This run uses the ASAP7 PDK with modified .lib files. The gates' delay, capacitance and power values were changed, so the results differ from those of the original ASAP7. The other PDK files (.lef, .gds, wire RC) are unchanged.

`src/rtl/wb_write_sequencer.sv`:
```
// wb_write_sequencer: splits a W-stage entry into at most two register-file writes (E then M).
// Latency: rf_* valid one cycle after the W entry is sampled; a dual write occupies two cycles.
// Backpressure: W_stall holds the W register for a pending second write and permanently after a fault.
// Optional feature macro WB_PERF_CNT_EN adds retired_cnt / dual_stall_cnt.
module wb_write_sequencer #(
  parameter int          DATA_W = 64,
`ifdef WB_PERF_CNT_EN
  parameter int          CNT_W  = 32,
`endif
  parameter logic [3:0]  RNONE  = 4'hF
) (
  input  logic              clk,
  input  logic              rst_n,
  input  logic [2:0]        W_stat,
  input  logic [3:0]        W_icode,
  input  logic              W_Cnd,
  input  logic [DATA_W-1:0] W_valE,
  input  logic [DATA_W-1:0] W_valM,
  input  logic [3:0]        W_dstE,
  input  logic [3:0]        W_dstM,
  output logic              W_stall,
  output logic              rf_we,
  output logic [3:0]        rf_waddr,
  output logic [DATA_W-1:0] rf_wdata,
  output logic [2:0]        proc_stat,
  output logic              halted
`ifdef WB_PERF_CNT_EN
  ,
  output logic [CNT_W-1:0]  retired_cnt,
  output logic [CNT_W-1:0]  dual_stall_cnt
`endif
);

  localparam logic [2:0] SBUB  = 3'd0;
  localparam logic [2:0] SAOK  = 3'd1;
  localparam logic [3:0] ICMOV = 4'h2;

  typedef enum logic [1:0] {
    ST_IDLE   = 2'd0,
    ST_SECOND = 2'd1,
    ST_HALT   = 2'd2
  } state_e;

  state_e            state_q, state_d;
  logic              rf_we_q, rf_we_d;
  logic [3:0]        rf_waddr_q, rf_waddr_d;
  logic [DATA_W-1:0] rf_wdata_q, rf_wdata_d;
  logic [2:0]        proc_stat_q, proc_stat_d;
  logic              halted_q, halted_d;

  logic e_vld, m_vld, same_dst, dual_wr, fault_entry, normal_op;

  // Write-intent decode for the entry currently in W; a failed cmov drops its E write.
  always_comb begin
    e_vld       = (W_dstE != RNONE) && !((W_icode == ICMOV) && !W_Cnd);
    m_vld       = (W_dstM != RNONE);
    same_dst    = e_vld && m_vld && (W_dstE == W_dstM);
    dual_wr     = e_vld && m_vld && !same_dst;
    fault_entry = (W_stat != SBUB) && (W_stat != SAOK);
    normal_op   = (W_stat == SAOK);
  end

  // Stall W while a dual write is issuing its first half, and forever once halted.
  // Held low during reset so the pipeline is never frozen by a stale entry.
  always_comb begin
    W_stall = 1'b0;
    if (rst_n) begin
      unique case (state_q)
        ST_IDLE:   W_stall = normal_op && dual_wr;
        ST_SECOND: W_stall = 1'b0;
        ST_HALT:   W_stall = 1'b1;
        default:   W_stall = 1'b0;
      endcase
    end
  end

  // Next-state and next-output selection; address/data hold when no write is issued.
  always_comb begin
    state_d     = state_q;
    rf_we_d     = 1'b0;
    rf_waddr_d  = rf_waddr_q;
    rf_wdata_d  = rf_wdata_q;
    proc_stat_d = proc_stat_q;
    halted_d    = halted_q;
    unique case (state_q)
      ST_IDLE: begin
        if (fault_entry) begin
          proc_stat_d = W_stat;
          halted_d    = 1'b1;
          state_d     = ST_HALT;
        end else if (normal_op) begin
          if (dual_wr) begin
            rf_we_d    = 1'b1;
            rf_waddr_d = W_dstE;
            rf_wdata_d = W_valE;
            state_d    = ST_SECOND;
          end else if (m_vld) begin
            // Covers both M-only and same-destination (M wins, e.g. popq %rsp).
            rf_we_d    = 1'b1;
            rf_waddr_d = W_dstM;
            rf_wdata_d = W_valM;
          end else if (e_vld) begin
            rf_we_d    = 1'b1;
            rf_waddr_d = W_dstE;
            rf_wdata_d = W_valE;
          end
        end
      end
      ST_SECOND: begin
        // W is held by the stall, so the M half is still on the inputs.
        rf_we_d    = 1'b1;
        rf_waddr_d = W_dstM;
        rf_wdata_d = W_valM;
        state_d    = ST_IDLE;
      end
      ST_HALT: begin
        state_d = ST_HALT;
      end
      default: begin
        state_d = ST_IDLE;
      end
    endcase
  end

  // State and registered outputs; reset drops any pending second write.
  always_ff @(posedge clk or negedge rst_n) begin
    if (!rst_n) begin
      state_q     <= ST_IDLE;
      rf_we_q     <= 1'b0;
      rf_waddr_q  <= RNONE;
      rf_wdata_q  <= '0;
      proc_stat_q <= SAOK;
      halted_q    <= 1'b0;
    end else begin
      state_q     <= state_d;
      rf_we_q     <= rf_we_d;
      rf_waddr_q  <= rf_waddr_d;
      rf_wdata_q  <= rf_wdata_d;
      proc_stat_q <= proc_stat_d;
      halted_q    <= halted_d;
    end
  end

  assign rf_we     = rf_we_q;
  assign rf_waddr  = rf_waddr_q;
  assign rf_wdata  = rf_wdata_q;
  assign proc_stat = proc_stat_q;
  assign halted    = halted_q;

`ifdef WB_PERF_CNT_EN
  logic             ret_inc, dual_inc;
  logic [CNT_W-1:0] retired_q, dual_stall_q;

  // An instruction retires when its last write issues: single-cycle in IDLE, or in SECOND.
  always_comb begin
    ret_inc  = ((state_q == ST_IDLE) && normal_op && !dual_wr) || (state_q == ST_SECOND);
    dual_inc = (state_q == ST_IDLE) && normal_op && dual_wr;
  end

  // Free-running wrap-around counters; they stop naturally in HALT since no event fires there.
  always_ff @(posedge clk or negedge rst_n) begin
    if (!rst_n) begin
      retired_q    <= '0;
      dual_stall_q <= '0;
    end else begin
      if (ret_inc)  retired_q    <= retired_q + CNT_W'(1);
      if (dual_inc) dual_stall_q <= dual_stall_q + CNT_W'(1);
    end
  end

  assign retired_cnt    = retired_q;
  assign dual_stall_cnt = dual_stall_q;
`endif

endmodule

```
`config.mk`:
```
export PLATFORM = asap7
export DESIGN_NAME = wb_write_sequencer
export DESIGN_NICKNAME = d
export VERILOG_FILES = /design/src/rtl/wb_write_sequencer.sv
export SDC_FILE = /design/constraint.sdc
export NUM_CORES = 1
export LEC_CHECK = 0
export ABC_AREA = 1
export ABC_CLOCK_PERIOD_IN_PS = 500
export BUFFER_PORTS_ARGS = -buffer_cell BUFx2_ASAP7_75t_R
export CAP_MARGIN = 10
export CORE_MARGIN = 1.2
export CORE_UTILIZATION = 49
export CORNER = TC
export CTS_CLUSTER_SIZE = 12
export DETAILED_ROUTE_END_ITERATION = 10
export GPL_ROUTABILITY_DRIVEN = 0
export PLACE_DENSITY = 0.78
export SKIP_CTS_REPAIR_TIMING = 1
export SYNTH_ARGS = -nofsm -noshare
export SYNTH_HDL_FRONTEND = slang
export SYNTH_SLANG_ARGS = --single-unit
export TC_NLDM_LIB_FILES = /design/modified/asap7sc7p5t_AO_RVT_TT_nldm_211120.lib /design/modified/asap7sc7p5t_INVBUF_RVT_TT_nldm_220122.lib /design/modified/asap7sc7p5t_OA_RVT_TT_nldm_211120.lib /design/modified/asap7sc7p5t_SIMPLE_RVT_TT_nldm_211120.lib /design/modified/asap7sc7p5t_SEQ_RVT_TT_nldm_220123.lib
```
`constraint.sdc`:
```
# times in ps, capacitances in fF
create_clock -name clk -period 500 [get_ports clk]
set_clock_uncertainty 15 [all_clocks]
set_input_delay 100 -clock clk [delete_from_list [all_inputs] [get_ports clk]]
set_output_delay 100 -clock clk [all_outputs]
set_load 0.5 [all_outputs]
```
`asap7_excerpts/config.mk`:
```
# Excerpt of asap7/config.mk
# The design's config.mk overrides what is set with ?=.
export DONT_USE_CELLS          = *x1p*_ASAP7* *xp*_ASAP7*
export DONT_USE_CELLS          += SDF* ICG*
export PLACE_DENSITY ?= 0.60
export MIN_ROUTING_LAYER       ?= M2
export MIN_CLK_ROUTING_LAYER   ?= M4
export MAX_ROUTING_LAYER       ?= M7
```
`asap7_excerpts/tech.lef`:
```
# Excerpt of asap7/lef/asap7_tech_1x_201209.lef
LAYER M1
  TYPE ROUTING ;
  DIRECTION VERTICAL ;
  PITCH 0.036 ;
  WIDTH 0.018 ;
END M1
LAYER M2
  TYPE ROUTING ;
  DIRECTION HORIZONTAL ;
  WIDTH 0.018 ;
  PITCH 0.045 0.036 ;
END M2
LAYER M3
  TYPE ROUTING ;
  DIRECTION VERTICAL ;
  PITCH 0.036 ;
  WIDTH 0.018 ;
END M3
LAYER M4
  TYPE ROUTING ;
  DIRECTION HORIZONTAL ;
  PITCH 0.048 ;
  WIDTH 0.024 ;
END M4
LAYER M5
  TYPE ROUTING ;
  DIRECTION VERTICAL ;
  PITCH 0.048 ;
  WIDTH 0.024 ;
END M5
LAYER M6
  TYPE ROUTING ;
  DIRECTION HORIZONTAL ;
  PITCH 0.064 ;
  WIDTH 0.032 ;
END M6
LAYER M7
  TYPE ROUTING ;
  DIRECTION VERTICAL ;
  PITCH 0.064 ;
  WIDTH 0.032 ;
  TYPE ROUTING ;
  DIRECTION VERTICAL ;
END M7
# Excerpt of asap7/lef/asap7sc7p5t_28_R_1x_220121a.lef
SITE asap7sc7p5t
  CLASS CORE ;
  SIZE 0.054 BY 0.270 ;
END asap7sc7p5t
```
`asap7_excerpts/setRC.tcl`:
```
# Excerpt of asap7/setRC.tcl
# Resistance in kohm and capacitance in fF, per um of wire. Final timing uses extracted values instead.
set_layer_rc -layer M2 -resistance 4.62311E-02 -capacitance 1.84542E-01
set_layer_rc -layer M3 -resistance 3.63251E-02 -capacitance 1.53955E-01
set_layer_rc -layer M4 -resistance 2.03083E-02 -capacitance 1.89434E-01
set_layer_rc -layer M5 -resistance 1.93005E-02 -capacitance 1.71593E-01
set_layer_rc -layer M6 -resistance 1.18619E-02 -capacitance 1.76146E-01
set_layer_rc -layer M7 -resistance 1.25311E-02 -capacitance 1.47030E-01
set_wire_rc -signal -resistance 3.23151E-02 -capacitance 1.73323E-01
set_wire_rc -clock -resistance 5.13971E-02 -capacitance 1.44549E-01
```
`asap7_excerpts/modified/cells.lib`:
```
/* modified .lib: these are not the original PDK's values */
/* An excerpt, not the whole library; the values are the modified ones that the flow read. It holds,
   for a selection of cell families, the type with the most total area after synthesis of run 1.
   Some cells of the worst setup path after synthesis of run 1 are included. Some of that path's
   arcs have their delay table, with only the index points near the path's slews and loads. Where
   several tables fit an arc's edges, the slowest sets its delay; tables that set no delay on this
   path are left out. The other tables are samples, cut to their first index points. All files have
   the units and conditions of the first. Everything else is left out. */
/* /design/modified/asap7sc7p5t_AO_RVT_TT_nldm_211120.lib (modified) */
library (asap7sc7p5t_AO_RVT_TT_nldm_211120) {
  delay_model : table_lookup;
  capacitive_load_unit (1,ff);
  leakage_power_unit : "1pW";
  time_unit : "1ps";
  voltage_unit : "1V";
  input_threshold_pct_fall : 50;
  input_threshold_pct_rise : 50;
  nom_voltage : 0.7;
  output_threshold_pct_fall : 50;
  output_threshold_pct_rise : 50;
  slew_lower_threshold_pct_fall : 10;
  slew_lower_threshold_pct_rise : 10;
  slew_upper_threshold_pct_fall : 90;
  slew_upper_threshold_pct_rise : 90;
  lu_table_template (delay_template_7x7_x1) {
    variable_1 : input_net_transition;
    variable_2 : total_output_net_capacitance;
  }
  cell (AOI21x1_ASAP7_75t_R) {
    area : 0.11664;
    leakage_power () {
      value : 105.376;
    }
    pin (Y) {
      direction : output;
      function : "(!A1 * !B) + (!A2 * !B)";
      max_capacitance : 23.04;
      timing () {
        related_pin : "A1";
        timing_sense : negative_unate;
        timing_type : combinational;
        cell_rise (delay_template_7x7_x1) {
          index_1 ("5, 10");
          index_2 ("0.36, 0.72");
          values ( \
            "11.9248, 14.1549", \
            "13.745, 15.9539" \
          );
        }
      }
    }
    pin (A1) {
      direction : input;
      capacitance : 1.04577;
      rise_capacitance : 1.0329;
      fall_capacitance : 1.04577;
    }
    pin (A2) {
      direction : input;
      capacitance : 0.905492;
      rise_capacitance : 0.905492;
      fall_capacitance : 0.904717;
    }
    pin (B) {
      direction : input;
      capacitance : 1.06631;
      rise_capacitance : 1.06631;
      fall_capacitance : 1.06446;
    }
  }
}
/* /design/modified/asap7sc7p5t_INVBUF_RVT_TT_nldm_220122.lib (modified) */
library (asap7sc7p5t_INVBUF_RVT_TT_nldm_211120) {
  lu_table_template (delay_template_7x7_x1) {
    variable_1 : input_net_transition;
    variable_2 : total_output_net_capacitance;
  }
  power_lut_template (power_template_7x7_x1) {
    variable_1 : input_transition_time;
    variable_2 : total_output_net_capacitance;
  }
  cell (BUFx2_ASAP7_75t_R) {
    area : 0.0729;
    leakage_power () {
      value : 128.24;
    }
    pin (Y) {
      direction : output;
      function : "A";
      max_capacitance : 92.16;
    }
    pin (A) {
      direction : input;
      capacitance : 0.502222;
      rise_capacitance : 0.502222;
      fall_capacitance : 0.502176;
    }
  }
  cell (BUFx3_ASAP7_75t_R) {
    area : 0.08748;
    pin (Y) {
      direction : output;
      function : "A";
      max_capacitance : 92.16;
      timing () {
        related_pin : "A";
        timing_sense : positive_unate;
        timing_type : combinational;
        cell_fall (delay_template_7x7_x1) {
          index_1 ("10, 20, 40");
          index_2 ("5.76, 11.52");
          values ( \
            "30.1613, 38.4353", \
            "34.6863, 42.7504", \
            "42.6782, 50.983" \
          );
        }
      }
    }
    pin (A) {
      direction : input;
      capacitance : 0.591815;
      rise_capacitance : 0.591815;
      fall_capacitance : 0.591792;
    }
  }
  cell (INVx1_ASAP7_75t_R) {
    area : 0.04374;
    leakage_power () {
      value : 38.8807;
    }
    pin (Y) {
      direction : output;
      function : "!A";
      max_capacitance : 46.08;
      timing () {
        related_pin : "A";
        timing_sense : negative_unate;
        timing_type : combinational;
        cell_fall (delay_template_7x7_x1) {
          index_1 ("10, 20, 40");
          index_2 ("0.72, 1.44, 2.88");
          values ( \
            "9.56414, 12.5979, 18.3976", \
            "12.5316, 16.5841, 22.8181", \
            "16.4536, 22.1, 30.4832" \
          );
        }
      }
      internal_power () {
        related_pin : "A";
        rise_power (power_template_7x7_x1) {
          index_1 ("5, 10, 20");
          index_2 ("0.72, 1.44");
          values ( \
            "0.139812, 0.143471", \
            "0.133673, 0.137124", \
            "0.13152, 0.133701" \
          );
        }
      }
    }
    pin (A) {
      direction : input;
      capacitance : 0.706718;
      rise_capacitance : 0.706718;
      fall_capacitance : 0.706398;
    }
  }
}
/* /design/modified/asap7sc7p5t_OA_RVT_TT_nldm_211120.lib (modified) */
library (asap7sc7p5t_OA_RVT_TT_nldm_211120) {
  lu_table_template (delay_template_7x7_x1) {
    variable_1 : input_net_transition;
    variable_2 : total_output_net_capacitance;
  }
  cell (OA21x2_ASAP7_75t_R) {
    area : 0.10206;
    leakage_power () {
      value : 163.596;
    }
    pin (Y) {
      direction : output;
      function : "(A1 * B) + (A2 * B)";
      max_capacitance : 92.16;
      timing () {
        related_pin : "A1";
        timing_sense : positive_unate;
        timing_type : combinational;
        cell_rise (delay_template_7x7_x1) {
          index_1 ("5, 10, 20");
          index_2 ("1.44, 2.88, 5.76");
          values ( \
            "42.4905, 49.9197, 62.8141", \
            "45.5542, 52.9783, 65.8568", \
            "52.2227, 59.534, 72.4352" \
          );
        }
      }
    }
    pin (A1) {
      direction : input;
      capacitance : 0.549137;
      rise_capacitance : 0.541674;
      fall_capacitance : 0.549137;
    }
    pin (A2) {
      direction : input;
      capacitance : 0.579042;
      rise_capacitance : 0.578085;
      fall_capacitance : 0.579042;
    }
    pin (B) {
      direction : input;
      capacitance : 0.566927;
      rise_capacitance : 0.566927;
      fall_capacitance : 0.55946;
    }
  }
}
/* /design/modified/asap7sc7p5t_SIMPLE_RVT_TT_nldm_211120.lib (modified) */
library (asap7sc7p5t_SIMPLE_RVT_TT_nldm_211120) {
  lu_table_template (delay_template_7x7_x1) {
    variable_1 : input_net_transition;
    variable_2 : total_output_net_capacitance;
  }
  power_lut_template (power_template_7x7_x1) {
    variable_1 : input_transition_time;
    variable_2 : total_output_net_capacitance;
  }
  cell (AND4x1_ASAP7_75t_R) {
    area : 0.10206;
    leakage_power () {
      value : 68.1746;
    }
    pin (Y) {
      direction : output;
      function : "(A * B * C * D)";
      max_capacitance : 46.08;
      timing () {
        related_pin : "A";
        timing_sense : positive_unate;
        timing_type : combinational;
        cell_rise (delay_template_7x7_x1) {
          index_1 ("5, 10");
          index_2 ("0.72, 1.44, 2.88");
          values ( \
            "38.3035, 44.303, 54.4555", \
            "39.9452, 45.996, 56.0737" \
          );
        }
      }
    }
    pin (A) {
      direction : input;
      capacitance : 0.59462;
      rise_capacitance : 0.593463;
      fall_capacitance : 0.59462;
    }
    pin (B) {
      direction : input;
      capacitance : 0.552521;
      rise_capacitance : 0.552521;
      fall_capacitance : 0.541169;
    }
    pin (C) {
      direction : input;
      capacitance : 0.549304;
      rise_capacitance : 0.549304;
      fall_capacitance : 0.53609;
    }
    pin (D) {
      direction : input;
      capacitance : 0.567779;
      rise_capacitance : 0.567779;
      fall_capacitance : 0.554802;
    }
  }
  cell (NAND2x1_ASAP7_75t_R) {
    area : 0.08748;
    pin (Y) {
      direction : output;
      function : "(!A) + (!B)";
      max_capacitance : 46.08;
      timing () {
        related_pin : "A";
        timing_sense : negative_unate;
        timing_type : combinational;
        cell_fall (delay_template_7x7_x1) {
          index_1 ("10, 20, 40");
          index_2 ("1.44, 2.88");
          values ( \
            "12.3629, 17.072", \
            "14.8492, 19.8741", \
            "18.4293, 24.303" \
          );
        }
      }
      timing () {
        related_pin : "B";
        timing_sense : negative_unate;
        timing_type : combinational;
        cell_rise (delay_template_7x7_x1) {
          index_1 ("5, 10, 20, 40");
          index_2 ("0.72, 1.44, 2.88");
          values ( \
            "9.51347, 12.9753, 19.5988", \
            "11.4831, 14.8805, 21.5178", \
            "15.0385, 18.9613, 25.5962", \
            "20.0868, 25.4389, 33.7714" \
          );
        }
      }
    }
    pin (A) {
      direction : input;
      capacitance : 0.81195;
      rise_capacitance : 0.81195;
      fall_capacitance : 0.782256;
    }
    pin (B) {
      direction : input;
      capacitance : 0.812071;
      rise_capacitance : 0.810851;
      fall_capacitance : 0.812071;
    }
  }
  cell (NAND2x2_ASAP7_75t_R) {
    area : 0.1458;
    pin (Y) {
      direction : output;
      function : "(!A) + (!B)";
      max_capacitance : 92.16;
      timing () {
        related_pin : "B";
        timing_sense : negative_unate;
        timing_type : combinational;
        cell_rise (delay_template_7x7_x1) {
          index_1 ("10, 20, 40");
          index_2 ("2.88, 5.76, 11.52");
          values ( \
            "15.0806, 21.7213, 34.8261", \
            "19.1188, 25.7656, 38.8134", \
            "25.5904, 33.9928, 47.4733" \
          );
        }
      }
    }
    pin (A) {
      direction : input;
      capacitance : 1.57608;
      rise_capacitance : 1.57608;
      fall_capacitance : 1.51498;
    }
    pin (B) {
      direction : input;
      capacitance : 1.67241;
      rise_capacitance : 1.67127;
      fall_capacitance : 1.67241;
    }
  }
  cell (NAND3x1_ASAP7_75t_R) {
    area : 0.16038;
    leakage_power () {
      value : 54.9834;
    }
    pin (Y) {
      direction : output;
      function : "(!A) + (!B) + (!C)";
      max_capacitance : 46.08;
      timing () {
        related_pin : "A";
        timing_sense : negative_unate;
        timing_type : combinational;
        cell_fall (delay_template_7x7_x1) {
          index_1 ("5, 10, 20");
          index_2 ("0.72, 1.44");
          values ( \
            "7.91719, 10.288", \
            "9.61762, 11.9579", \
            "11.9192, 15.015" \
          );
        }
      }
      internal_power () {
        related_pin : "C";
        rise_power (power_template_7x7_x1) {
          index_1 ("5, 10, 20");
          index_2 ("0.72, 1.44");
          values ( \
            "0.467687, 0.467641", \
            "0.45884, 0.461046", \
            "0.453892, 0.451701" \
          );
        }
      }
    }
    pin (A) {
      direction : input;
      capacitance : 1.06074;
      rise_capacitance : 1.05984;
      fall_capacitance : 1.06074;
    }
    pin (B) {
      direction : input;
      capacitance : 1.03347;
      rise_capacitance : 1.03347;
      fall_capacitance : 0.989879;
    }
    pin (C) {
      direction : input;
      capacitance : 0.99056;
      rise_capacitance : 0.99056;
      fall_capacitance : 0.942852;
    }
  }
  cell (NOR2x1_ASAP7_75t_R) {
    area : 0.08748;
    leakage_power () {
      value : 44.3139;
    }
    pin (Y) {
      direction : output;
      function : "(!A * !B)";
      max_capacitance : 46.08;
      timing () {
        related_pin : "A";
        timing_sense : negative_unate;
        timing_type : combinational;
        cell_rise (delay_template_7x7_x1) {
          index_1 ("5, 10");
          index_2 ("0.72, 1.44, 2.88");
          values ( \
            "16.3332, 21.2707, 30.9977", \
            "18.9793, 23.9558, 33.7333" \
          );
        }
      }
    }
    pin (A) {
      direction : input;
      capacitance : 0.951292;
      rise_capacitance : 0.915556;
      fall_capacitance : 0.951292;
    }
    pin (B) {
      direction : input;
      capacitance : 0.966321;
      rise_capacitance : 0.966321;
      fall_capacitance : 0.963974;
    }
  }
  cell (OR3x1_ASAP7_75t_R) {
    area : 0.08748;
    leakage_power () {
      value : 75.0777;
    }
    pin (Y) {
      direction : output;
      function : "(A) + (B) + (C)";
      max_capacitance : 46.08;
      timing () {
        related_pin : "A";
        timing_sense : positive_unate;
        timing_type : combinational;
        cell_rise (delay_template_7x7_x1) {
          index_1 ("5, 10, 20");
          index_2 ("0.72, 1.44, 2.88");
          values ( \
            "20.0901, 24.7111, 33.4929", \
            "22.6204, 27.2327, 36.0283", \
            "26.9617, 31.5851, 40.3904" \
          );
        }
      }
    }
    pin (A) {
      direction : input;
      capacitance : 0.496868;
      rise_capacitance : 0.496868;
      fall_capacitance : 0.495106;
    }
    pin (B) {
      direction : input;
      capacitance : 0.464572;
      rise_capacitance : 0.455064;
      fall_capacitance : 0.464572;
    }
    pin (C) {
      direction : input;
      capacitance : 0.464812;
      rise_capacitance : 0.454417;
      fall_capacitance : 0.464812;
    }
  }
  cell (TIEHIx1_ASAP7_75t_R) {
    area : 0.04374;
    leakage_power () {
      value : 0.666393;
    }
    pin (H) {
      direction : output;
      function : "1";
    }
  }
  cell (XNOR2x2_ASAP7_75t_R) {
    area : 0.16038;
    leakage_power () {
      value : 201.056;
    }
    pin (Y) {
      direction : output;
      function : "(A * B) + (!A * !B)";
      max_capacitance : 92.16;
      timing () {
        related_pin : "B";
        timing_sense : negative_unate;
        timing_type : combinational;
        when : "!A";
        cell_fall (delay_template_7x7_x1) {
          index_1 ("5, 10, 20");
          index_2 ("1.44, 2.88");
          values ( \
            "38.225, 42.3179", \
            "39.8867, 43.9416", \
            "42.8268, 46.909" \
          );
        }
      }
    }
    pin (A) {
      direction : input;
      capacitance : 0.933749;
      rise_capacitance : 0.929657;
      fall_capacitance : 0.933749;
    }
    pin (B) {
      direction : input;
      capacitance : 0.902734;
      rise_capacitance : 0.902734;
      fall_capacitance : 0.802339;
    }
  }
}
/* /design/modified/asap7sc7p5t_SEQ_RVT_TT_nldm_220123.lib (modified) */
library (asap7sc7p5t_SEQ_RVT_TT_nldm_220123) {
  lu_table_template (delay_template_7x7) {
    variable_1 : input_net_transition;
    variable_2 : total_output_net_capacitance;
  }
  power_lut_template (passive_power_template_7x1) {
    variable_1 : input_transition_time;
  }
  cell (DFFASRHQNx1_ASAP7_75t_R) {
    area : 0.37908;
    leakage_power () {
      value : 150.049;
    }
    pin (QN) {
      direction : output;
      function : "IQN";
      max_capacitance : 46.08;
      timing () {
        related_pin : "CLK";
        timing_sense : non_unate;
        timing_type : rising_edge;
        cell_rise (delay_template_7x7) {
          index_1 ("5, 10");
          index_2 ("0.72, 1.44, 2.88");
          values ( \
            "65.6461, 72.2849, 83.202", \
            "67.8537, 74.4904, 85.4149" \
          );
        }
      }
    }
    pin (CLK) {
      direction : input;
      capacitance : 0.398093;
      rise_capacitance : 0.398093;
      fall_capacitance : 0.396543;
      internal_power () {
        when : "(!D * !RESETN * !SETN * !QN)";
        rise_power (passive_power_template_7x1) {
          index_1 ("5, 10, 20");
          values ( \
            "0.341778, 0.338058, 0.331812" \
          );
        }
      }
    }
    pin (D) {
      direction : input;
      capacitance : 0.483044;
      rise_capacitance : 0.483044;
      fall_capacitance : 0.480529;
    }
    pin (RESETN) {
      direction : input;
      capacitance : 0.636219;
      rise_capacitance : 0.636219;
      fall_capacitance : 0.634099;
    }
    pin (SETN) {
      direction : input;
      capacitance : 0.928327;
      rise_capacitance : 0.926426;
      fall_capacitance : 0.928327;
    }
    ff (IQN,IQNN) {
      clear : "!SETN";
      clocked_on : "CLK";
      next_state : "!D";
      preset : "!RESETN";
    }
  }
}
```
# results with the modified .lib
# [Word-level counts from Yosys, hierarchy flattened]
# Index checks and enable logic that the tools add are counted.
[op_classes] eq_ne=13 muxes=24 n_reduce_logical=16
[op_table] operator="$mux 64" n=5
[op_table] operator="$pmux 64 s2" n=1
[op_table] operator="$mux 4" n=5
[op_table] operator="$ne 4x4->1 const B" n=3
[op_table] operator="$pmux 4 s2" n=1
[op_table] operator="$logic_and 1x1->1" n=7
[op_table] operator="$mux 1" n=6
[op_table] operator="$mux 2" n=3
[op_table] operator="$ne 3x3->1 const B" n=2
[op_table] operator="$eq 4x2->1 const B" n=1
[op_table] operator="$eq 4x4->1" n=1
[op_table] operator="$ne 2x2->1 const B" n=2
[op_table] operator="$pmux 1 s2" n=2
[op_table] operator="$pmux 2 s2" n=1
[op_table] operator="$reduce_and 2->1" n=2
[op_table] operator="$reduce_and 4->1" n=1
[op_table] operator="$eq 3x1->1 const B" n=1
[op_table] operator="$logic_not 1->1" n=3
[op_table] operator="$ne 3x1->1 const B" n=1
[op_table] operator="$reduce_bool 3->1" n=1
[op_table] operator="$eq 2x1->1 const B" n=1
[op_table] operator="$eq 2x2->1 const B" n=1
[op_table] operator="$logic_not 2->1" n=1
[op_table] operator="$reduce_bool 2->1" n=1
[word_totals] elab_cells=59 ff_bits=75 out_inout_bits=74 inputBits=146

# [Logic depth before layout (Yosys ltp)]
# Gate-level depths: netlist of run 1.
[depth] word_depth=12 mapped_depth=13 ltp_nobuf=11

# [Worst setup path after synthesis of run 1]
# No wires, ideal clock.
[synth_timing] kind="input to register" start="input W_dstE[2]" end="register rf_waddr_q[0], in the netlist rf_waddr[0]" required_ps=455.3 path_slack_ps=96.5 cell_stages=12 n_path_buf=2 setup_time_ps=29.7 arrival_ps=358.8 cell_sequence="XNOR2x2 > NAND2x1 > INVx1 > NAND2x1 > NAND2x1 > NAND2x2 > NAND2x1 > BUFx3 > BUFx4f > NAND2x1 > NAND3x1 > NAND2x1"
[synth_between] elab_chain_len=10 word_cells_on_any_way=13 classes_between="eq/ne: 3; mux: 4; reduce/logical: 6"
[synth_lines] item="from (decl)" line="19" rtl="input logic [3:0] W_dstE,"
[synth_lines] item="$ne 4x4->1" line="55" rtl="e_vld = (W_dstE != RNONE) && !((W_icode == ICMOV) && !W_Cnd);"
[synth_lines] item="$logic_and 1x1->1" line="55"
[synth_lines] item="$logic_and 1x1->1" line="57, 58"
[synth_lines] item="$logic_and 1x1->1" line="57" rtl="same_dst = e_vld && m_vld && (W_dstE == W_dstM);"
[synth_lines] item="$logic_not 1->1" line="58" rtl="dual_wr = e_vld && m_vld && !same_dst;"
[synth_lines] item="$logic_and 1x1->1" line="58"
[synth_lines] item="$mux 4" line="92" rtl="if (dual_wr) begin"
[synth_lines] item="$mux 4" line="91" rtl="end else if (normal_op) begin"
[synth_lines] item="$mux 4" line="87" rtl="if (fault_entry) begin"
[synth_lines] item="$pmux 4 s2" line="85" rtl="unique case (state_q)"
[synth_lines] item="to (signal assigned)" line="137" rtl="rf_waddr_q <= rf_waddr_d;"
[synth_lines] item="to (decl)" line="46" rtl="logic [3:0] rf_waddr_q, rf_waddr_d;"
# Parallel ways exist; a longest one is shown, timed or not. The select of a mux whose other input is x is not followed.
# A chain may end at the register's enable or synchronous reset.

# [Final worst setup path of run 1]
[layout_timing] start="input W_dstM[2]" end="output W_stall"
[layout_between] elab_chain_len=8 word_cells_on_any_way=9 classes_between="eq/ne: 2; mux: 2; reduce/logical: 5"
[layout_lines] item="from (decl)" line="20" rtl="input logic [3:0] W_dstM,"
[layout_lines] item="$ne 4x4->1" line="56" rtl="m_vld = (W_dstM != RNONE);"
[layout_lines] item="$logic_and 1x1->1" line="57, 58"
[layout_lines] item="$logic_and 1x1->1" line="57"
[layout_lines] item="$logic_not 1->1" line="58"
[layout_lines] item="$logic_and 1x1->1 (*)" line="58"
[layout_lines] item="$logic_and 1x1->1 (*)" line="69" rtl="ST_IDLE: W_stall = normal_op && dual_wr;"
[layout_lines] item="$pmux 1 s2 (*)" line="68" rtl="unique case (state_q)"
[layout_lines] item="$mux 1 (*)" line="67" rtl="if (rst_n) begin"
[layout_lines] item="to (decl)" line="21" rtl="output logic W_stall,"
# Every way passes the cells marked *; elsewhere a longest branch is shown, timed or not.

# [Cells and area after synthesis of run 1, for the excerpt's cell types]
[synth_cell_usage] cell_type="DFFASRHQNx1" n=75 area_um2=28.431
[synth_cell_usage] cell_type="NAND3x1" n=137 area_um2=21.972
[synth_cell_usage] cell_type="NAND2x1" n=219 area_um2=19.158
[synth_cell_usage] cell_type="INVx1" n=223 area_um2=9.754
[synth_cell_usage] cell_type="BUFx2" n=26 area_um2=1.895
[synth_cell_usage] cell_type="XNOR2x2" n=4 area_um2=0.642
[synth_cell_usage] cell_type="BUFx3" n=6 area_um2=0.525
[synth_cell_usage] cell_type="OR3x1" n=4 area_um2=0.350
[synth_cell_usage] cell_type="NAND2x2" n=2 area_um2=0.292
[synth_cell_usage] cell_type="NOR2x1" n=3 area_um2=0.262
[synth_cell_usage] cell_type="AOI21x1" n=2 area_um2=0.233
[synth_cell_usage] cell_type="OA21x2" n=2 area_um2=0.204
[synth_cell_usage] cell_type="AND4x1" n=1 area_um2=0.102
[synth_cell_usage] cell_type="TIEHIx1" n=1 area_um2=0.044
[synth_cell_usage] cell_type="other types (5)" n=9 area_um2=0.962
[synth_cell_usage] cell_type="total" n=714 area_um2=84.826

# [Worst setup path after synthesis of run 1, arc by arc]
# No wires, ideal clock.
[synth_launch] kind="input to register" input_arrival_ps=100.0
[synth_arcs] cell_type="XNOR2x2" arc="B->Y" edge_in_out="rise->fall" input_slew_ps=0.0 output_load_fF=0.78 cell_delay_ps=34.7 t_out_ps=134.7
[synth_arcs] cell_type="NAND2x1" arc="A->Y" edge_in_out="fall->rise" input_slew_ps=11.0 output_load_fF=0.71 cell_delay_ps=14.0 t_out_ps=148.7
[synth_arcs] cell_type="INVx1" arc="A->Y" edge_in_out="rise->fall" input_slew_ps=15.4 output_load_fF=0.78 cell_delay_ps=11.5 t_out_ps=160.2
[synth_arcs] cell_type="NAND2x1" arc="A->Y" edge_in_out="fall->rise" input_slew_ps=11.8 output_load_fF=0.81 cell_delay_ps=14.9 t_out_ps=175.1
[synth_arcs] cell_type="NAND2x1" arc="A->Y" edge_in_out="rise->fall" input_slew_ps=16.6 output_load_fF=2.17 cell_delay_ps=16.5 t_out_ps=191.5
[synth_arcs] cell_type="NAND2x2" arc="B->Y" edge_in_out="fall->rise" input_slew_ps=25.4 output_load_fF=3.41 cell_delay_ps=22.2 t_out_ps=213.7
[synth_arcs] cell_type="NAND2x1" arc="B->Y" edge_in_out="rise->fall" input_slew_ps=27.6 output_load_fF=2.60 cell_delay_ps=21.2 t_out_ps=234.9
[synth_arcs] cell_type="BUFx3" arc="A->Y" edge_in_out="fall->fall" input_slew_ps=28.9 output_load_fF=8.38 cell_delay_ps=42.0 t_out_ps=276.9
[synth_arcs] cell_type="BUFx4f" arc="A->Y" edge_in_out="fall->fall" input_slew_ps=29.1 output_load_fF=8.12 cell_delay_ps=38.4 t_out_ps=315.3
[synth_arcs] cell_type="NAND2x1" arc="B->Y" edge_in_out="fall->rise" input_slew_ps=23.0 output_load_fF=1.06 cell_delay_ps=17.8 t_out_ps=333.1
[synth_arcs] cell_type="NAND3x1" arc="A->Y" edge_in_out="rise->fall" input_slew_ps=19.0 output_load_fF=0.81 cell_delay_ps=12.1 t_out_ps=345.2
[synth_arcs] cell_type="NAND2x1" arc="B->Y" edge_in_out="fall->rise" input_slew_ps=19.7 output_load_fF=0.48 cell_delay_ps=13.6 t_out_ps=358.8
[synth_path_end] arrival_ps=358.8 required_ps=455.3 path_slack_ps=96.5

# results with the modified .lib
==> impl_metrics.csv, run 1 <==
group,metric,value,unit
floorplan,die_h,15.6,um
cts,cts_tree,"built",
power,clockPowerShare,25.0,%
synth,synth_area_leaders,"DFFASRHQNx1, NAND3x1, NAND2x1, INVx1, BUFx2",
power,p_sw,0.150,mW
power,power,0.560,mW
floorplan,die_w,15.6,um
timing,hold_viol,0,
floorplan,start_util,50.1,%
grt,grt_pass1_wl,2910,um
outcome,status,"finished, final reports clean",
power,p_int,0.410,mW
synth,syn_avg_cell_area,0.119,sq um
floorplan,dieArea,242,sq um
placement,dp_hpwl,1400,um
timing,worst_slack,54.0,ps
grt,grt_max_degree,76,
power,power_leakage,45.3,nW
critical_path,crit_type,"input port to primary output",
placement,dp.cells,1079,
critical_path,worst-endpoint-required,385,ps
synth,synth_most_common_cell,"INVx1",
synth,synth_ff_type,"DFFASRHQNx1",
grt,grt-ovfl-total,0,
cts,clk_pin_slew_worst_paths,27,ps
routing,wirelength_m2,638,um
synth,synth.top_cells.by_count,"INVx1, NAND2x1, NAND3x1",
power,seqPwrFrac,42.8,%
cts,clockBufferDepth,2,
timing,min_period,446,ps
placement,dpl_cell_area,105,sq um
power,peakVddDrop,1.72,mV
timing,finalMaxSlewViolations,0,
synth,yosysTopAreaCellShare,33.5,%
final_layout,final_cells,1094,
power,p_per_area,5220,nW/um^2
timing,fin_crit_sh,89.2,%
cts,clock_latency,77,ps
cts,clock-sinks,75,
critical_path,start_kind,"input port",
floorplan,ios,220,
critical_path,arrival,331,ps
final_layout,syn2layout_area_growth,26.4,%
synth,yosysWarnings,1,
timing,tns,0,ps
grt,track_usage,9.38,%
final_layout,nNetsFinal,1140,
routing,viasPerCell,5.81,
timing,relSlewSlack,26.1,%
routing,drt_iter0_markers,132,
synth,yosysUniqueCellTypes,19,
synth,ys_ff_latch,75,
routing,num_vias,6356,
timing,worst_slew_pin_slew,236,ps
final_layout,final_area,107,sq um
critical_path,worstPathMaxFanout,3,
routing,drcViolationCount,0,
routing,routed-wl-m3,837,um
grt,grt_pass1_vias,6114,
routing,wl,1860,um
final_layout,fin_util,63.3,%
cts,htree_num_levels,3,
power,pwr-share-comb,32.2,%
synth,postSynth.asyncResetShare,100,%
cts,cts_inserted_buffers,9,
placement,numPortBuffers,219,
min_path,min_path_type,"input port to asynchronous set/reset pin",
routing,ant_nets,0,
routing,drtPass1Iterations,4,
run,drv_cap,0,
routing,m4WireLength,204,um
routing,wl_per_cell,1.70,um
timing,setup_violations,0,
synth,seq_area_frac_synth,33.5,%
timing,clock.fmax,2240,MHz
timing,rsz0062_at_grt,"false",
synth,netlist_area,84.8,sq um
critical_path,crit_path_end_kind,"primary output",
final_layout,num_antenna_cells,0,
floorplan,core-area,169,sq um
cts,root_buffer,"BUFx4",
synth,synth_cells,714,
synth,yosys.area.top_type,"DFFASRHQNx1",
placement,pre_cts_ws,51.4,ps
power,switching_share,26.8,%
floorplan,core.rowCount,48,
timing,holdWs,22.1,ps
final_layout,drive_gt1_share,25.7,%
[power by group through the flow]
stage	clock, mW	sequential (mW)	combinational [mW]
2_1_floorplan	0	0.244	0.103
3_3_place_gp	0	0.245	0.179
3_5_place_dp	0	0.245	0.180
4_1_cts	0.142	0.240	0.181
5_1_grt	0.148	0.241	0.191
6_report	0.140	0.239	0.180
[worst max-delay path: stages]
cell	delay [ps]
BUFx2	23
XNOR2x2	42
NAND2x1	14
INVx1	12
NAND2x1	15
NAND2x1	17
OR3x1	57
AOI21x1	22
BUFx2	29
[flip-flops by register name (all words and copies together) (netlist names)]
register,cells
state_q,2
rf_waddr,4
halted,1
rf_we,1
rf_wdata,64
proc_stat,3
[cells by family after synthesis]
family | synth area share (%)
flops | 33.5
compound gates | 0.859
buf+inv | 15.1
simple gates | 49.7
xor+xnor | 0.756
other cells | 0.0516
[cell type report]
class | count | area [sq um]
Clock inverter | 1 | 0.0583
Clock buffer | 14 | 1.69
Multi-Input combinational cell | 377 | 43.5
Timing Repair Buffer | 232 | 17.6
Tap cell | 96 | 2.80
Sequential cell | 75 | 28.4
Inverter | 224 | 9.83
Tie cell | 75 | 3.28
Fill cell | 956 | 62.2
[worst paths after layout]
path / from / to / slack [ps] / cells past startpoint
max: W_dstM[2] / W_stall / 54 / 9
min: rst_n / rf_wdata[52] / 22 / 2
max reg2reg: state_q[1] / rf_wdata[18] / 115 / 8
min reg2reg: halted / halted / 57 / 1
max in group asynchronous: rst_n / proc_stat[0] / 343 / 2
min in group clk: W_valM[7] / rf_wdata[7] / 40 / 5
[routing by layer]
layer / GRT usage (%) / share of wire (%) / vias up
M1: - / - / 2519
M4: 3.30 / 11 / 151
M3: 17.6 / 45 / 433
M7: 0 / 0 / -
M6: 0 / 0 / 0
M2: 19.7 / 34 / 3251
M5: 5.70 / 9.5 / 2
[layout by cell type (no fill, tap or decap), types with 2 or more instances in the layout]
| master | n |
|---|---|
| AO21x1 | 2 |
| AOI21x1 | 2 |
| BUFx2 | 219 |
| BUFx3 | 6 |
| BUFx4 | 9 |
| BUFx6f | 8 |
| BUFx8 | 4 |
| DFFASRHQNx1 | 75 |
| INVx1 | 223 |
| NAND2x1 | 219 |
| NAND2x2 | 2 |
| NAND3x1 | 137 |
| NOR2x1 | 3 |
| OA21x2 | 2 |
| OR3x1 | 4 |
| TIEHIx1 | 75 |
| XNOR2x2 | 4 |
(Power assumes the default switching activity.)
==> run 2, diff against run 1 <==
- PLACE_DENSITY: 0.78 -> 0.75
# results with the modified .lib
==> run 2 against run 1 <==
  * Sequential power hardly changed
  * Non-clock buffer count unchanged
  * Utilization rose by 0.069 points
  * Clock power grew 10%
  * Flip-flop and latch count unchanged
  * Critical path depth unchanged
  * Largest cell class unchanged
  * Largest power group unchanged
==> impl_metrics.csv, run 2 (synthesized netlist as in run 1, its figures left out) <==
group,metric,value,unit
power,p_sw,0.150,mW
floorplan,core.rowCount,48,
cts,cts_tree,"built",
timing,clock.fmax,2240,MHz
grt,track_usage,9.30,%
power,power_leakage,45.4,nW
timing,holdWs,35.7,ps
power,pwr-share-comb,31.3,%
floorplan,core-area,169,sq um
routing,drt_iter0_markers,92,
min_path,min_path_type,"input port to asynchronous set/reset pin",
floorplan,die_h,15.6,um
routing,viasPerCell,5.73,
routing,drcViolationCount,0,
floorplan,ios,220,
final_layout,syn2layout_area_growth,26.5,%
grt,grt-ovfl-total,0,
cts,cts_inserted_buffers,9,
power,peakVddDrop,1.50,mV
critical_path,crit_type,"input port to primary output",
critical_path,worst-path-buf-inv,3,
critical_path,worst-endpoint-required,385,ps
timing,relSlewSlack,23.1,%
run,drv_cap,0,
power,seqPwrFrac,41.8,%
timing,tns,0,ps
critical_path,crit_top_cell,"NAND2x1",
timing,hold_viol,0,
timing,finalMaxSlewViolations,0,
critical_path,start_kind,"input port",
cts,clock-sinks,75,
critical_path,crit_slowest_cell,"OR3x1",
floorplan,start_util,50.1,%
critical_path,worstPathMaxFanout,3,
critical_path,crit_chain,"BUFx2 > XNOR2x2 > NAND2x1 > INVx1 > NAND2x1 > NAND2x1 > OR3x1 > AOI21x1 > BUFx2",
power,p_per_area,5340,nW/um^2
final_layout,final_cell_mix,"INVx1, NAND2x1, BUFx2",
floorplan,dieArea,242,sq um
final_layout,largest_reg_flops,64,
routing,num_vias,6274,
timing,setup_violations,0,
cts,clockBufferDepth,2,
critical_path,arrival,332,ps
timing,worst_slack,53.2,ps
final_layout,nNetsFinal,1140,
timing,worst_slew_pin_slew,246,ps
routing,ant_nets,0,
grt,grt_max_degree,76,
floorplan,die_w,15.6,um
timing,rsz0062_at_grt,"false",
routing,drtPass1Iterations,4,
critical_path,crit_path_end_kind,"primary output",
cts,htree_num_levels,3,
power,p_int,0.423,mW
final_layout,num_antenna_cells,0,
grt,grt_pass1_wl,2860,um
cts,clk_pin_slew_worst_paths,26,ps
placement,numPortBuffers,219,
timing,fin_crit_sh,89.4,%
critical_path,cp_top_family,"simple AND/OR/NAND/NOR gates",
cts,clock_latency,77,ps
routing,wl_per_cell,1.72,um
final_layout,final_common_cell,"INVx1",
outcome,status,"finished, final reports clean",
power,clockPowerShare,26.9,%
final_layout,drive_gt1_share,25.7,%
cts,root_buffer,"BUFx4",
timing,min_period,447,ps
placement,dp_hpwl,1420,um
critical_path,slowest_delay,57,ps
routing,wl,1880,um
placement,pre_cts_ws,47.8,ps
power,switching_share,26.2,%
grt,grt_pass1_vias,5973,
==> run 2: changes by cell type in the layout (fill, tap and decap cells not counted) <==
cell	delta
BUFx8	-1
BUFx10	+2
BUFx3	+1
INVx2	-1
BUFx6f	-1
==> run 2: cell type report <==
type | instances | area, sq um
Clock buffer | 15 | 1.92
Fill cell | 984 | 62.1
Inverter | 224 | 9.83
Multi-Input combinational cell | 377 | 43.5
Sequential cell | 75 | 28.4
Tap cell | 96 | 2.80
Tie cell | 75 | 3.28
Timing Repair Buffer | 232 | 17.5
==> run 2: per-layer routing <==
| metal | global-route usage, % | routed length [um] | vias up |
|---|---|---|---|
| M1 | - | - | 2519 |
| M2 | 19.3 | 661 | 3204 |
| M3 | 17.4 | 844 | 402 |
| M4 | 3.95 | 207 | 149 |
| M5 | 5.38 | 163 | 0 |
| M6 | 0 | 0 | 0 |
| M7 | 0 | 0 | - |
==> run 2: power groups by stage <==
| stage | registers, mW | clock network (mW) | logic (mW) |
|---|---|---|---|
| after floorplan | 0.244 | 0 | 0.103 |
| after global placement | 0.245 | 0 | 0.179 |
| after detailed placement | 0.246 | 0 | 0.180 |
| after CTS | 0.240 | 0.155 | 0.181 |
| after global routing | 0.241 | 0.161 | 0.190 |
| final | 0.240 | 0.154 | 0.179 |
==> run 2: worst reg2reg max path, stage delays in order (launching register included) <==
cell         delay, ps
DFFASRHQNx1        100
INVx1               31
NAND2x1             29
BUFx3               81
NAND3x1            109
NAND3x1             19
NAND2x1             16
==> run 2: path summary, 6_finish.rpt <==
path | end | startpoint | cells past startpoint | slack (ps)
worst min register to register | halted | halted | 1 | 56
worst max register to register | rf_wdata[18] | state_q[0] | 6 | 79
max in group asynchronous | rf_waddr[3] | rst_n | 2 | 344
min in group clk | rf_wdata[7] | W_valM[7] | 5 | 41
worst max-delay path | W_stall | W_dstE[2] | 9 | 53
worst min-delay path | rf_wdata[1] | rst_n | 2 | 36
==> run 2: per-stage QoR <==
step	cell area [sq um]	utilization, %	total power [mW]	instances
after floorplan	88.1	-	0.347	788
after global placement	105	62.2	0.424	1079
after detailed placement	105	62.2	0.425	1079
after CTS	107	63.4	0.576	1094
after global routing	107	63.4	0.592	1094
final	107	63.4	0.573	1094
==> run 3, diff against run 2 <==
- ABC_AREA: 1 -> default
- PLACE_DENSITY: 0.75 -> 0.78
# results with the modified .lib
==> run 3 against run 2 <==
  * Die area down 18%
  * Cell count down 20%
  * Register-to-register slack worse by 34 ps
  * Global-route usage up 1.3 points
  * Via count down 2.8%
  * Area after synthesis down 21%
  * Critical path depth down 2
  * Maximum frequency down 6.3%
  * Critical path type unchanged
  * Largest power group unchanged
  * Highest routed layer unchanged
==> impl_metrics.csv, run 3 <==
group,metric,value,unit
synth,seq_area_frac_synth,42.2,%
routing,num_vias,6096,
synth,yosysWarnings,1,
power,p_per_area,4040,nW/um^2
placement,dpl_cell_area,87.0,sq um
critical_path,worst-endpoint-required,385,ps
critical_path,crit_type,"input port to primary output",
routing,wl_per_cell,2.01,um
critical_path,worstPathMaxFanout,4,
critical_path,start_kind,"input port",
timing,fin_crit_sh,95.4,%
critical_path,worstReg2RegStart,"state_q[1]",
timing,setup_violations,0,
synth,yosysTopAreaCellShare,42.2,%
floorplan,core-area,132,sq um
timing,rsz0062_at_grt,"false",
placement,dp_hpwl,1370,um
critical_path,r2r_cells,6,
final_layout,seq_area,28.4,sq um
routing,ant_nets,0,
synth,synth_ff_type,"DFFASRHQNx1",
synth,yosysUniqueCellTypes,26,
synth,synth.top_cells.by_count,"INVx1, DFFASRHQNx1, AO21x1",
placement,pre_cts_ws,8.96,ps
placement,numPortBuffers,219,
cts,clockBufferDepth,2,
floorplan,ios,220,
timing,worst_slew_pin_slew,197,ps
grt,grt-ovfl-total,0,
final_layout,drive_gt1_share,50.8,%
cts,clk_pin_slew_worst_paths,27,ps
floorplan,start_util,50.9,%
cts,htree_num_levels,3,
synth,synth_most_common_cell,"INVx1",
final_layout,final_common_cell,"BUFx2",
cts,root_buffer,"BUFx4",
floorplan,dieArea,200,sq um
floorplan,core.rowCount,42,
synth,syn_avg_cell_area,0.129,sq um
synth,netlist_area,67.4,sq um
timing,relSlewSlack,38.3,%
grt,track_usage,10.6,%
routing,viasPerCell,6.93,
timing,min_period,477,ps
final_layout,final_area,88.7,sq um
final_layout,num_antenna_cells,0,
final_layout,syn2layout_area_growth,31.7,%
floorplan,die_w,14.1,um
cts,cts_tree,"built",
final_layout,n_fill_cell,705,
critical_path,crit_path_end_kind,"primary output",
final_layout,largest_reg_flops,64,
critical_path,critPathLaunch,"W_dstE[2]",
critical_path,r2r_slack,45,ps
synth,synth_cells,521,
cts,cts_inserted_buffers,9,
timing,tns,0,ps
power,power_leakage,61.8,nW
grt,grt_pass1_wl,2720,um
timing,hold_viol,0,
grt,grt_max_degree,76,
floorplan,die_h,14.1,um
min_path,min_path_type,"input port to asynchronous set/reset pin",
critical_path,arrival,362,ps
timing,finalMaxSlewViolations,0,
synth,yosys.area.top_type,"DFFASRHQNx1",
routing,wl,1770,um
final_layout,multi_input_area,31.3,sq um
timing,worst_slack,23.2,ps
synth,ys_ff_latch,75,
final_layout,final_cell_mix,"BUFx2, INVx1, DFFASRHQNx1, TIEHIx1, AO21x1",
run,drv_cap,0,
grt,grt_pass1_vias,5700,
critical_path,endpoint,"W_stall",
power,power,0.359,mW
power,peakVddDrop,1.98,mV
timing,clock.fmax,2100,MHz
final_layout,nNetsFinal,937,
critical_path,r2r_end,"rf_wdata[54]",
routing,drtPass1Iterations,4,
synth,postSynth.asyncResetShare,100,%
routing,drcViolationCount,0,
synth,synth_area_leaders,"DFFASRHQNx1, AO32x1, OA21x2, AO21x1, AND2x2",
cts,clock-sinks,75,
routing,drt_iter0_markers,190,
cts,clock_latency,77,ps
outcome,status,"finished, final reports clean",
## run 3: cell types whose count changed in the layout (fill, tap and decap cells not counted), moves of 3 or more
cell and change:
NAND2x1 -216, INVx1 -142, NAND3x1 -137, AO21x1 +70, AND2x2 +69, AO32x1 +67
OA21x2 +66, BUFx3 +4, XOR2x2 +4, OR3x1 -3
## run 3: worst min path at each step
stage                            start      endpoint  slack [ps]  cells past startpoint
after floorplan                  rst_n  proc_stat[0]          51                      0
after global routing             rst_n  proc_stat[1]          26                      2
after global placement    proc_stat[2]  proc_stat[2]          87                      2
final                            rst_n  rf_wdata[62]          20                      2
after detailed placement  proc_stat[2]  proc_stat[2]          88                      2
after CTS                        rst_n  rf_wdata[61]          34                      2
## run 3: final cells by class
cell class	count	share of cell area, %
multi-input combinational	312	35.3
sequential	75	32.0
timing repair buffer	237	20.2
inverter	81	3.99
tie	75	3.70
tap	84	2.76
clock buffer	13	1.74
clock inverter	3	0.214
## run 3: metrics by stage
stage / hold slack, ps / util (%) / instances
3_5_place_dp: 88.3 / 65.8 / 864
3_3_place_gp: 87.4 / 65.8 / 864
5_1_grt: 26.1 / 67.1 / 880
2_1_floorplan: 50.9 / - / 595
4_1_cts: 34.4 / 67.1 / 880
6_report: 19.9 / 67.1 / 880
## run 3: power by group
group | leakage [nW] | internal (mW) | switching (mW)
clock | 1.95 | 0.0801 | 0.0545
combinational | 54.2 | 0.0523 | 0.0346
sequential | 5.67 | 0.136 | 0.00139
total | 61.8 | 0.268 | 0.0905
## run 3: critical path, cell delays in order
cell and delay (ps):
BUFx2 25, XNOR2x2 42, AND4x1 29, OR5x1 80, NAND2x1 18, AND3x1 41, BUFx2 26
## run 3: cell families (layout without fill, tap and decap cells)
kind of cell    after synthesis  after routing  share of synthesized area, %
xor+xnor                      8              8                          1.90
other cells                   1             75                        0.0649
flops                        75             75                          42.2
simple gates                 89             89                          11.9
compound gates              215            215                          32.7
buf+inv                     133            334                          11.3
## run 3: per-layer routing
layer / global-route usage [%] / wire length (um) / vias up
M1: - / - / 2268
M6: 0 / 0 / 0
M5: 4.93 / 135 / 0
M2: 23.4 / 591 / 3167
M3: 19.7 / 784 / 523
M7: 0 / 0 / -
M4: 4.49 / 261 / 138
